$ cat config.mk
export PLATFORM = ihp-sg13g2
export DESIGN_NAME = sysid_read_port_flat
export DESIGN_NICKNAME = d
export VERILOG_FILES = /design/src/rtl/sysid_boot_checker_if.sv /design/src/rtl/sysid_read_port.sv /design/src/flat_wrapper.sv
export SDC_FILE = /design/constraint.sdc
export NUM_CORES = 1
export LEC_CHECK = 0
export BUFFER_PORTS_ARGS = -buffer_cell sg13g2_buf_2
export CAP_MARGIN = 0
export CORE_UTILIZATION = 40
export CTS_CLUSTER_DIAMETER = 40
export DETAILED_ROUTE_END_ITERATION = 10
export PLACE_DENSITY = 0.88
export REMOVE_ABC_BUFFERS = 1
export SYNTH_ARGS = -nofsm -noshare
export SYNTH_HDL_FRONTEND = slang
export SYNTH_SLANG_ARGS = --single-unit
$ cat constraint.sdc
create_clock -name clock -period 0.9 [get_ports clock]
set_input_delay 0.09 -clock clock [delete_from_list [all_inputs] [get_ports clock]]
set_output_delay 0.09 -clock clock [all_outputs]
set_load 0.03 [all_outputs]
$ cat src/rtl/sysid_boot_checker_if.sv
// Avalon-MM read-only link between the boot checker and the sysid slave.
//   master : avm_address/avm_read out, avm_waitrequest/avm_readdata in
//   slave  : mirror image
interface sysid_boot_checker_if;
  logic        avm_address;
  logic        avm_read;
  logic        avm_waitrequest;
  logic [31:0] avm_readdata;

  modport master (output avm_address, avm_read,
                  input  avm_waitrequest, avm_readdata);
  modport slave  (input  avm_address, avm_read,
                  output avm_waitrequest, avm_readdata);
endinterface

$ cat src/rtl/sysid_read_port.sv
// Single-access Avalon read engine.
//   req/addr : one-cycle request; strobe is raised on the next edge
//   accept   : read accepted this cycle (strobe high, waitrequest low)
//   ack      : read data valid this cycle (rdata)
//   timeout  : last tolerated stall cycle; strobe drops on the next edge
//   avm      : Avalon master side
module sysid_read_port #(
  parameter int unsigned READ_LATENCY   = 0,
  parameter int unsigned TIMEOUT_CYCLES = 255
) (
  input  logic                        clock,
  input  logic                        reset_n,
  input  logic                        req,
  input  logic                        addr,
  sysid_boot_checker_if.master        avm,
  output logic                        accept,
  output logic                        ack,
  output logic                        timeout,
  output logic [31:0]                 rdata
);
  logic        rd;
  logic        rd_addr;
  logic [15:0] stall;
  logic        lat_act;
  logic [2:0]  lat_cnt;

  assign avm.avm_read    = rd;
  assign avm.avm_address = rd_addr;
  assign rdata           = avm.avm_readdata;

  assign accept  = rd && !avm.avm_waitrequest;
  // Fires on the stall cycle that brings the count to TIMEOUT_CYCLES.
  assign timeout = rd && avm.avm_waitrequest && (stall == 16'(TIMEOUT_CYCLES - 1));
  // With zero latency the data rides alongside the accept.
  assign ack     = (READ_LATENCY == 0) ? accept
                                       : (lat_act && (lat_cnt == 3'(READ_LATENCY)));

  always_ff @(posedge clock or negedge reset_n) begin
    if (!reset_n) begin
      rd      <= 1'b0;
      rd_addr <= 1'b0;
      stall   <= '0;
      lat_act <= 1'b0;
      lat_cnt <= '0;
    end else begin
      if (req) begin
        rd      <= 1'b1;
        rd_addr <= addr;
        stall   <= '0;
      end else if (rd) begin
        if (accept) begin
          rd      <= 1'b0;
          lat_act <= (READ_LATENCY != 0);
          lat_cnt <= 3'd1;
        end else if (timeout) begin
          rd <= 1'b0;
        end else begin
          stall <= stall + 16'd1;
        end
      end
      if (lat_act) begin
        if (ack) lat_act <= 1'b0;
        else     lat_cnt <= lat_cnt + 3'd1;
      end
    end
  end
endmodule

$ cat src/flat_wrapper.sv
// flat-port wrapper written by rule: the top's interface ports become plain ports
module sysid_read_port_flat 
#(
  parameter int unsigned READ_LATENCY   = 0,
  parameter int unsigned TIMEOUT_CYCLES = 255
)
  (clock, reset_n, req, addr, accept, ack, timeout, rdata, avm_avm_address, avm_avm_read, avm_avm_waitrequest, avm_avm_readdata);
  sysid_boot_checker_if avm_i ();
  input  logic clock;
  input  logic reset_n;
  input  logic req;
  input  logic addr;
  output logic accept;
  output logic ack;
  output logic timeout;
  output logic [31:0] rdata;
  output wire logic [$bits(avm_i.avm_address)-1:0] avm_avm_address;
  output wire logic [$bits(avm_i.avm_read)-1:0] avm_avm_read;
  input wire logic [$bits(avm_i.avm_waitrequest)-1:0] avm_avm_waitrequest;
  input wire logic [$bits(avm_i.avm_readdata)-1:0] avm_avm_readdata;
  assign avm_avm_address = avm_i.avm_address;
  assign avm_avm_read = avm_i.avm_read;
  assign avm_i.avm_waitrequest = avm_avm_waitrequest;
  assign avm_i.avm_readdata = avm_avm_readdata;
  sysid_read_port #(.READ_LATENCY(READ_LATENCY), .TIMEOUT_CYCLES(TIMEOUT_CYCLES)) u_core (.clock(clock), .reset_n(reset_n), .req(req), .addr(addr), .avm(avm_i), .accept(accept), .ack(ack), .timeout(timeout), .rdata(rdata));
endmodule
==> results of run 1 <==
==> worst paths after layout <==
path / depth (start not counted) / end / startpoint / slack (ns)
max in group asynchronous: 2 / u_core.stall[13]$_DFFE_PN0P_ / reset_n / 0.55
min in group asynchronous: 1 / u_core.stall[0]$_DFFE_PN0P_ / reset_n / 0.10
hold / removal: 2 / u_core.stall[0]$_DFFE_PN0P_ / req / 0.08
setup reg to reg: 7 / u_core.avm.avm_read$_DFF_PN0_ / u_core.stall[7]$_DFFE_PN0P_ / -0.18
setup / recovery: 6 / timeout / u_core.stall[7]$_DFFE_PN0P_ / -0.26
hold reg to reg: 1 / u_core.avm.avm_address$_DFFE_PN0P_ / u_core.avm.avm_address$_DFFE_PN0P_ / 0.33
==> power breakdown <==
| part | switching, uW | internal [uW] | total (uW) |
|---|---|---|---|
| Clock | 178 | 117 | 295 |
| Sequential | 5.26 | 1090 | 1090 |
| Combinational | 55.9 | 40.8 | 96.8 |
| Total | 239 | 1250 | 1490 |
==> registers in the layout, indices dropped and copies added, names as in the netlist <==
name and cells:
u_core.avm.avm_read 1, u_core.stall 16, u_core.avm.avm_address 1
==> what timing repair did <==
action                     in CTS  in global routing
gates resized for setup        17                 18
setup buffers                  26                  8
pin swaps                      17                 12
setup endpoints to repair      14                 18
hold buffers                    0                  0
==> worst max-delay path: cells and delay by family (launching register included) <==
family,cells,cell delay [ns]
DFF,1,0.19
buffers and inverters,2,0.20
and+or+nand+nor,4,0.49
==> area by class of cell <==
type                            count  area share
Clock inverter                      2     0.00466
Sequential cell                    18       0.382
Multi-Input combinational cell     71       0.374
Timing Repair Buffer               54       0.213
Inverter                            3     0.00699
Clock buffer                        5      0.0194
==> kinds of logic after synthesis <==
logic type,count (synthesis),synth area share
buffers and inverters,40,0.155
and+or+nand+nor,51,0.244
xor gates and xnor gates,13,0.0978
AOI/OAI and AO/OA,5,0.0273
muxes,2,0.0188
DFF,18,0.457
==> metal layers <==
metal / share of wire / up-vias
Metal1: - / 457
Metal2: 0.49 / 447
Metal3: 0.41 / 45
Metal4: 0.019 / 26
Metal5: 0.088 / -
==> metrics by stage <==
stage	setup slack, ns	instances	cell area [um2]
floorplan	-0.318	92	1650
global placement	-0.0644	130	1970
detailed placement	-0.127	130	1970
CTS	-0.218	153	2270
global route	-0.338	153	2340
finish	-0.261	153	2340
==> cells in the final DEF (no fill, tap or decap), drive strengths merged, types with 3 or more instances in the layout <==
cell	n
inv	5
nor4	9
nand3	3
buf	59
nand4	6
xnor2	11
dfrbpq	18
nor2	15
nand2	8
==> impl_metrics.ini, run 1 <==
[run]
maxCapViolations = 0

[power_and_ir_drop]
p_leak_uw = 0.157
power_density_nw_per_um2 = 636
ir_drop_mv = 3.99
finalPower_uw = 1490

[timing]
max-slew-margin-rel = 0.924
final_max_slew_viol_count = 0
setup_viol = 11
tns_ns = -1.45
max_freq_mhz = 861
drv_fanout = 0
fin_hold_ws_ns = 0.0753
setup_slack_ns = -0.261
worst_slew_pin_slew_ns = 0.191
rsz0062_at_grt = yes
hold_violations = 0
fin_crit_sh = 1.29
fin_crit_ns = 1.16
skew_ns = 0.00424

[clock_tree]
clk_pin_slew_ns = 0.06
clock_sinks = 18
clock_path_buffers = 2
cts_tree = done
clock_latency_ns = 0.19
numCtsBuffers = 5
cts_root_buf = buf_2
h-tree-depth = 2

[die]
num_rows = 18
die_h_um = 104
ios = 74
coreArea_um2 = 4700
initial_utilization = 0.410
die-area_um2 = 10900
chipWidth_um = 104
tap_cells = 0

[synth]
synth_area_leaders = dfrbpq_1 (46%), buf_1 (13%), xnor2_1 (8.3%)
seq_area_frac_synth = 0.457
synthMostInstantiatedCell = buf_1
ys.flop_type = dfrbpq_1
synth.avg_cell_area_um2 = 15.0
synth_top_area_frac = 0.457
ys_ff_latch = 18
synthTopCellsByCount = buf_1 (35), dfrbpq_1 (18), nor2_1 (15)
synth_cells = 129
ys_warn_count = 1
synth_top_area_cell = dfrbpq_1
synth_cell_type_count = 23
netlist_area_um2 = 1930

[outcome]
outcome = finished with violations
violations = setup timing

[grt]
metal2_usage = 0.136
grt_overflow = 0
grt_use_metal4 = 0
metal3_usage = 0.0886
top_usage_layer = Metal2
track_usage = 0.0609
grt_max_degree = 9
grt_pass1_vias = 1083
grt_pass1_wl_um = 6700
grt_antenna_before_repair = 0

[placed_design]
post-dp-hpwl_um = 3280
portBuffers = 9
gp_congestion = 0.506

[critical_path]
worstPathArrival_ns = 1.07
slowest_stage = dfrbpq_2
startpoint_type = register
path_cells = nand4_1 -> buf_4 -> nor4_2 -> nand2_2 -> nor2_2 -> buf_8
critPathCaptureType = output port
crit_type = reg2out
critPathRequiredTime_ns = 0.81
critPathMaxStageDelay_ns = 0.19
crit_fanout = 2

[detailed_routing]
wl_metal4_um = 87
drt_iter0_markers = 74
first_pass_iters = 4
metal2_length_um = 2230
post_drt_wl_per_cell_um = 30.1
viasPerCell = 6.37
routed-wl-metal3_um = 1870
drcViolationCount = 0
drt-total-wl_um = 4600
detail-route-antenna-nets = 0
vias = 975

[cells_and_area]
regArea_um2 = 893
drive_above_1_share = 0.346
finalNetCount = 190
multi_input_area_um2 = 873
fin_util = 0.497
areaGrowthSynthToFinish_pct = 21.1
fillCellCount = 286
antenna_cells = 0

[worst_hold_path]
hold_class = in2reg
Power figures use the tool's default switching activity.
==> run 2: changes to the inputs <==
- TNS_END_PERCENT: not set -> 30
==> run 2 against run 1 <==
The flow still finishes with violations (setup timing). Clock-buffer cell count is the same. Total power shrank 0.74%. Via count shrank 3.4%. Core utilization shrank 0.93 points.
==> impl_metrics.ini, run 2 (synthesis gave the netlist of run 1 again) <==
[clock_tree]
clock_latency_ns = 0.19
cts_root_buf = buf_2
clock_sinks = 18
h-tree-depth = 2
numCtsBuffers = 5
cts_tree = done
clk_pin_slew_ns = 0.05
clock_path_buffers = 2

[timing]
setup_viol = 12
fin_crit_ns = 1.15
fin_crit_sh = 1.27
fin_hold_ws_ns = 0.0792
max-slew-margin-rel = 0.924
drv_fanout = 0
worst_slew_pin_slew_ns = 0.191
final_max_slew_viol_count = 0
hold_violations = 0
max_freq_mhz = 873
skew_ns = 0.00436
rsz0062_at_grt = yes
setup_slack_ns = -0.245

[die]
coreArea_um2 = 4700
num_rows = 18
chipWidth_um = 104
initial_utilization = 0.410
die-area_um2 = 10900
die_h_um = 104
tap_cells = 0
ios = 74

[placed_design]
portBuffers = 9
dp.cells = 130
placed_cell_area_um2 = 1970
post-dp-hpwl_um = 3280
gp_congestion = 0.506

[run]
maxCapViolations = 0

[critical_path]
timing.rr.end = u_core.avm.avm_read$_DFF_PN0_
crit_buf_inv = 2
critPathMaxStageDelay_ns = 0.19
path_cells = nand4_1 -> buf_4 -> nor4_2 -> nand2_2 -> nor2_2 -> buf_8
worstPathArrival_ns = 1.06
critPathCaptureType = output port
reg2reg_slack_ns = -0.16
crit_type = reg2out
cp-startpoint = u_core.stall[7]$_DFFE_PN0P_
r2r_cells = 7
cp-endpoint = timeout
critPathRequiredTime_ns = 0.81
crit_fanout = 2
cp.depth = 6
slowest_stage = dfrbpq_2
r2r-start = u_core.stall[7]$_DFFE_PN0P_
path_delay_family = simple AND/OR/NAND/NOR gates
startpoint_type = register

[power_and_ir_drop]
p_leak_uw = 0.159
power_density_nw_per_um2 = 644
ir_drop_mv = 3.98

[cells_and_area]
drive_above_1_share = 0.338
final_common_cell = buf_1
regMostFlops = u_core.stall
final_cells = 148
multi_input_area_um2 = 871
largest_reg_flops = 16
most-common-layout-cells = buf_1 (25), buf_2 (23), nor2_1 (14), dfrbpq_1 (14), xnor2_1 (11)
areaGrowthSynthToFinish_pct = 18.8
antenna_cells = 0
finalNetCount = 185
final_cell_area_um2 = 2290
regArea_um2 = 889
fillCellCount = 288

[outcome]
outcome = finished with violations
violations = setup timing

[detailed_routing]
drcViolationCount = 0
wl_metal4_um = 72
detail-route-antenna-nets = 0
first_pass_iters = 5
drt_iter0_markers = 91
drt-total-wl_um = 4470
metal2_length_um = 2180
post_drt_wl_per_cell_um = 30.2
viasPerCell = 6.36
vias = 942
routed-wl-metal3_um = 1810

[grt]
grt_pass1_wl_um = 6730
track_usage = 0.0616
grt_pass1_vias = 1058
grt_overflow = 0
grt_antenna_before_repair = 0
grt_max_degree = 9

[worst_hold_path]
hold_class = in2reg
==> run 2: worst reg2reg max path, stage delays in order (launching register included) <==
cell      delay (ns)
dfrbpq_2        0.19
nand4_1         0.13
buf_4           0.11
nor4_2          0.16
nand2_2         0.10
buf_1           0.08
buf_2           0.07
a21o_1          0.11
==> run 2: where the power goes <==
group | total [uW] | internal [uW] | switching, uW
registers | 1090 | 1090 | 4.18
logic | 91.2 | 35.8 | 55.3
clock network | 292 | 117 | 175
==> run 2: worst min-delay path by stage <==
stage / from / end / slack (ns) / depth (start not counted)
finish: req / u_core.stall[0]$_DFFE_PN0P_ / 0.08 / 2
global route: req / u_core.stall[0]$_DFFE_PN0P_ / 0.06 / 2
CTS: req / u_core.stall[0]$_DFFE_PN0P_ / 0.07 / 2
detailed placement: avm_avm_readdata[9] / rdata[9] / 0.18 / 0
global placement: avm_avm_readdata[9] / rdata[9] / 0.18 / 0
floorplan: req / u_core.stall[0]$_DFFE_PN0P_ / 0.14 / 1
==> run 2: final cells by class <==
cell class,count,share of cell area
timing repair buffer,49,0.200
sequential,18,0.388
clock inverter,2,0.00475
inverter,3,0.00713
multi-input combinational,71,0.380
clock buffer,5,0.0198
==> run 2: layer usage <==
| layer | part of all wire | track usage |
|---|---|---|
| Metal2 | 0.49 | 0.140 |
| Metal3 | 0.41 | 0.0896 |
| Metal4 | 0.016 | 0 |
| Metal5 | 0.089 | 0.0205 |
==> run 2: timing repair <==
action                     CTS  global route
hold buffers                 0             0
pin swaps                   12            10
setup endpoints to repair   14            18
setup buffers               15             4
resized for setup           16            16
==> run 2: stage by stage <==
stage,setup slack (ns),total power (uW),setup TNS (ns),util
after floorplan,-0.318,1140,-3.25,-
after global placement,-0.0644,1190,-0.434,0.418
after detailed placement,-0.127,1190,-1.05,0.418
after CTS,-0.218,1480,-1.59,0.481
after global routing,-0.351,1530,-2.23,0.487
final,-0.245,1480,-1.40,0.487
==> run 3: changes to the inputs <==
- CTS_BUF_LIST: not set -> sg13g2_buf_16
- PLACE_DENSITY: 0.88 -> 0.76
==> run 3 against run 2 <==
Clock-buffer cell count unchanged. Clock power increased to 3.7 times the previous value. Register-to-register slack about the same. Clock skew shrank 0.0025 ns. The flow still finishes with violations (setup timing). Critical path depth shrank 1. Final cell count up 1.4%. Die area unchanged. Wire length grew 4.1%. Non-clock buffer count is 2 higher.
==> impl_metrics.ini, run 3 (synthesis gave the netlist of run 1 again) <==
[critical_path]
path_cells = or4_1 -> nor4_2 -> nand2_1 -> nor2_1 -> buf_2
path_delay_family = simple AND/OR/NAND/NOR gates
critPathRequiredTime_ns = 0.81
crit_buf_inv = 1
crit_type = reg2out
reg2reg_slack_ns = -0.16
slowest_stage = or4_1
crit_fanout = 4
r2r_cells = 7
startpoint_type = register
critPathCaptureType = output port
worstPathArrival_ns = 0.97
r2r-start = u_core.stall[9]$_DFFE_PN0P_
critPathMaxStageDelay_ns = 0.23
timing.rr.end = u_core.stall[0]$_DFFE_PN0P_

[power_and_ir_drop]
p_leak_uw = 0.159
finalPower_uw = 2280
p_seq_frac = 0.484
ir_drop_mv = 5.67
p_sw_uw = 330
switching_share = 0.145
internal-power_uw = 1950
combPwrFrac = 0.039
power_frac_clock = 0.477
power_density_nw_per_um2 = 930

[clock_tree]
clk_pin_slew_ns = 0.02
clock_path_buffers = 2
h-tree-depth = 2
cts_root_buf = buf_16
cts_tree = done
numCtsBuffers = 5
clock_sinks = 18
clock_latency_ns = 0.13

[run]
maxCapViolations = 0

[grt]
grt_pass1_vias = 1051
track_usage = 0.0584
grt_max_degree = 9
grt_antenna_before_repair = 0
grt_pass1_wl_um = 6600
grt_overflow = 0

[detailed_routing]
viasPerCell = 6.79
drt-total-wl_um = 4650
metal2_length_um = 2230
first_pass_iters = 6
drcViolationCount = 0
detail-route-antenna-nets = 0
drt_iter0_markers = 83
wl_metal4_um = 192
post_drt_wl_per_cell_um = 31.0
vias = 1018
routed-wl-metal3_um = 1800

[timing]
max-slew-margin-rel = 0.906
final_max_slew_viol_count = 0
fin_crit_sh = 1.18
worst_slew_pin_slew_ns = 0.237
max_freq_mhz = 940
fin_crit_ns = 1.06
setup_slack_ns = -0.164
hold_violations = 0
drv_fanout = 0
tns_ns = -1.03
skew_ns = 0.00185
setup_viol = 11
rsz0062_at_grt = yes

[die]
tap_cells = 0
num_rows = 18
die_h_um = 104
die-area_um2 = 10900
chipWidth_um = 104
initial_utilization = 0.410
ios = 74
coreArea_um2 = 4700

[cells_and_area]
areaGrowthSynthToFinish_pct = 26.9
largest_reg_flops = 16
regMostFlops = u_core.stall
regArea_um2 = 896
most-common-layout-cells = buf_1 (30), buf_2 (16), nor2_1 (15)
final_common_cell = buf_1
finalNetCount = 187
antenna_cells = 0
multi_input_area_um2 = 853
drive_above_1_share = 0.307
fillCellCount = 250

[placed_design]
gp_congestion = 0.439
post-dp-hpwl_um = 3150
portBuffers = 9

[outcome]
outcome = finished with violations
violations = setup timing

[worst_hold_path]
hold_depth = 2
hold_class = in2reg
hold_end = u_core.stall[7]$_DFFE_PN0P_
min-delay-start = req
[run 3: cell types whose count changed in the layout (fill, tap and decap cells not counted), moves of 2 or more]
cell      delta
buf_1        +5
buf_16       +5
buf_2        -7
buf_8        -2
dfrbpq_1     -4
dfrbpq_2     +4
[run 3: worst max-delay path by stage]
stage | slack (ns) | to | from | cells after the start
after floorplan | -0.32 | u_core.stall[15]$_DFFE_PN0P_ | u_core.avm.avm_read$_DFF_PN0_ | 4
after global placement | -0.11 | u_core.stall[15]$_DFFE_PN0P_ | u_core.stall[4]$_DFFE_PN0P_ | 5
after detailed placement | -0.14 | u_core.stall[15]$_DFFE_PN0P_ | u_core.stall[4]$_DFFE_PN0P_ | 5
after CTS | -0.14 | timeout | u_core.stall[9]$_DFFE_PN0P_ | 5
after global routing | -0.22 | timeout | u_core.stall[9]$_DFFE_PN0P_ | 5
final | -0.16 | timeout | u_core.stall[9]$_DFFE_PN0P_ | 5
[run 3: cell type report]
cell class,count,area share
repair buffers,51,0.182
clock buffers,5,0.0927
clock inverters,2,0.00445
flip-flops and latches,18,0.366
multi-input cells,71,0.348
inverters,3,0.00667
[run 3: power by group through the flow]
stage | sequential [uW] | clock (uW) | combinational [uW]
after CTS | 1100 | 1100 | 88.2
after floorplan | 1120 | 0 | 25.0
after detailed placement | 1110 | 0 | 85.3
after global placement | 1110 | 0 | 83.6
final | 1100 | 1090 | 88.3
after global routing | 1100 | 1130 | 97.7
[run 3: per-stage QoR]
step                cell area (um2)  cells  worst slack [ns]   util  hold WS [ns]
global placement               1930    125            -0.114  0.410         0.182
floorplan                      1650     92            -0.318      -         0.143
CTS                            2380    146            -0.144  0.507         0.110
finish                         2450    150            -0.164  0.520         0.119
detailed placement             1930    125            -0.138  0.410         0.182
global route                   2450    150            -0.224  0.520         0.122
[run 3: metal layers]
layer / track usage / share of wire
Metal2: 0.131 / 0.48
Metal3: 0.0832 / 0.39
Metal4: 0 / 0.041
Metal5: 0.0222 / 0.090
[run 3: repair_timing]
item	in CTS	in global routing
endpoints found under the setup margin	12	15
pin swaps	10	5
hold buffers	0	0
resized for setup	17	8
setup buffers	14	4
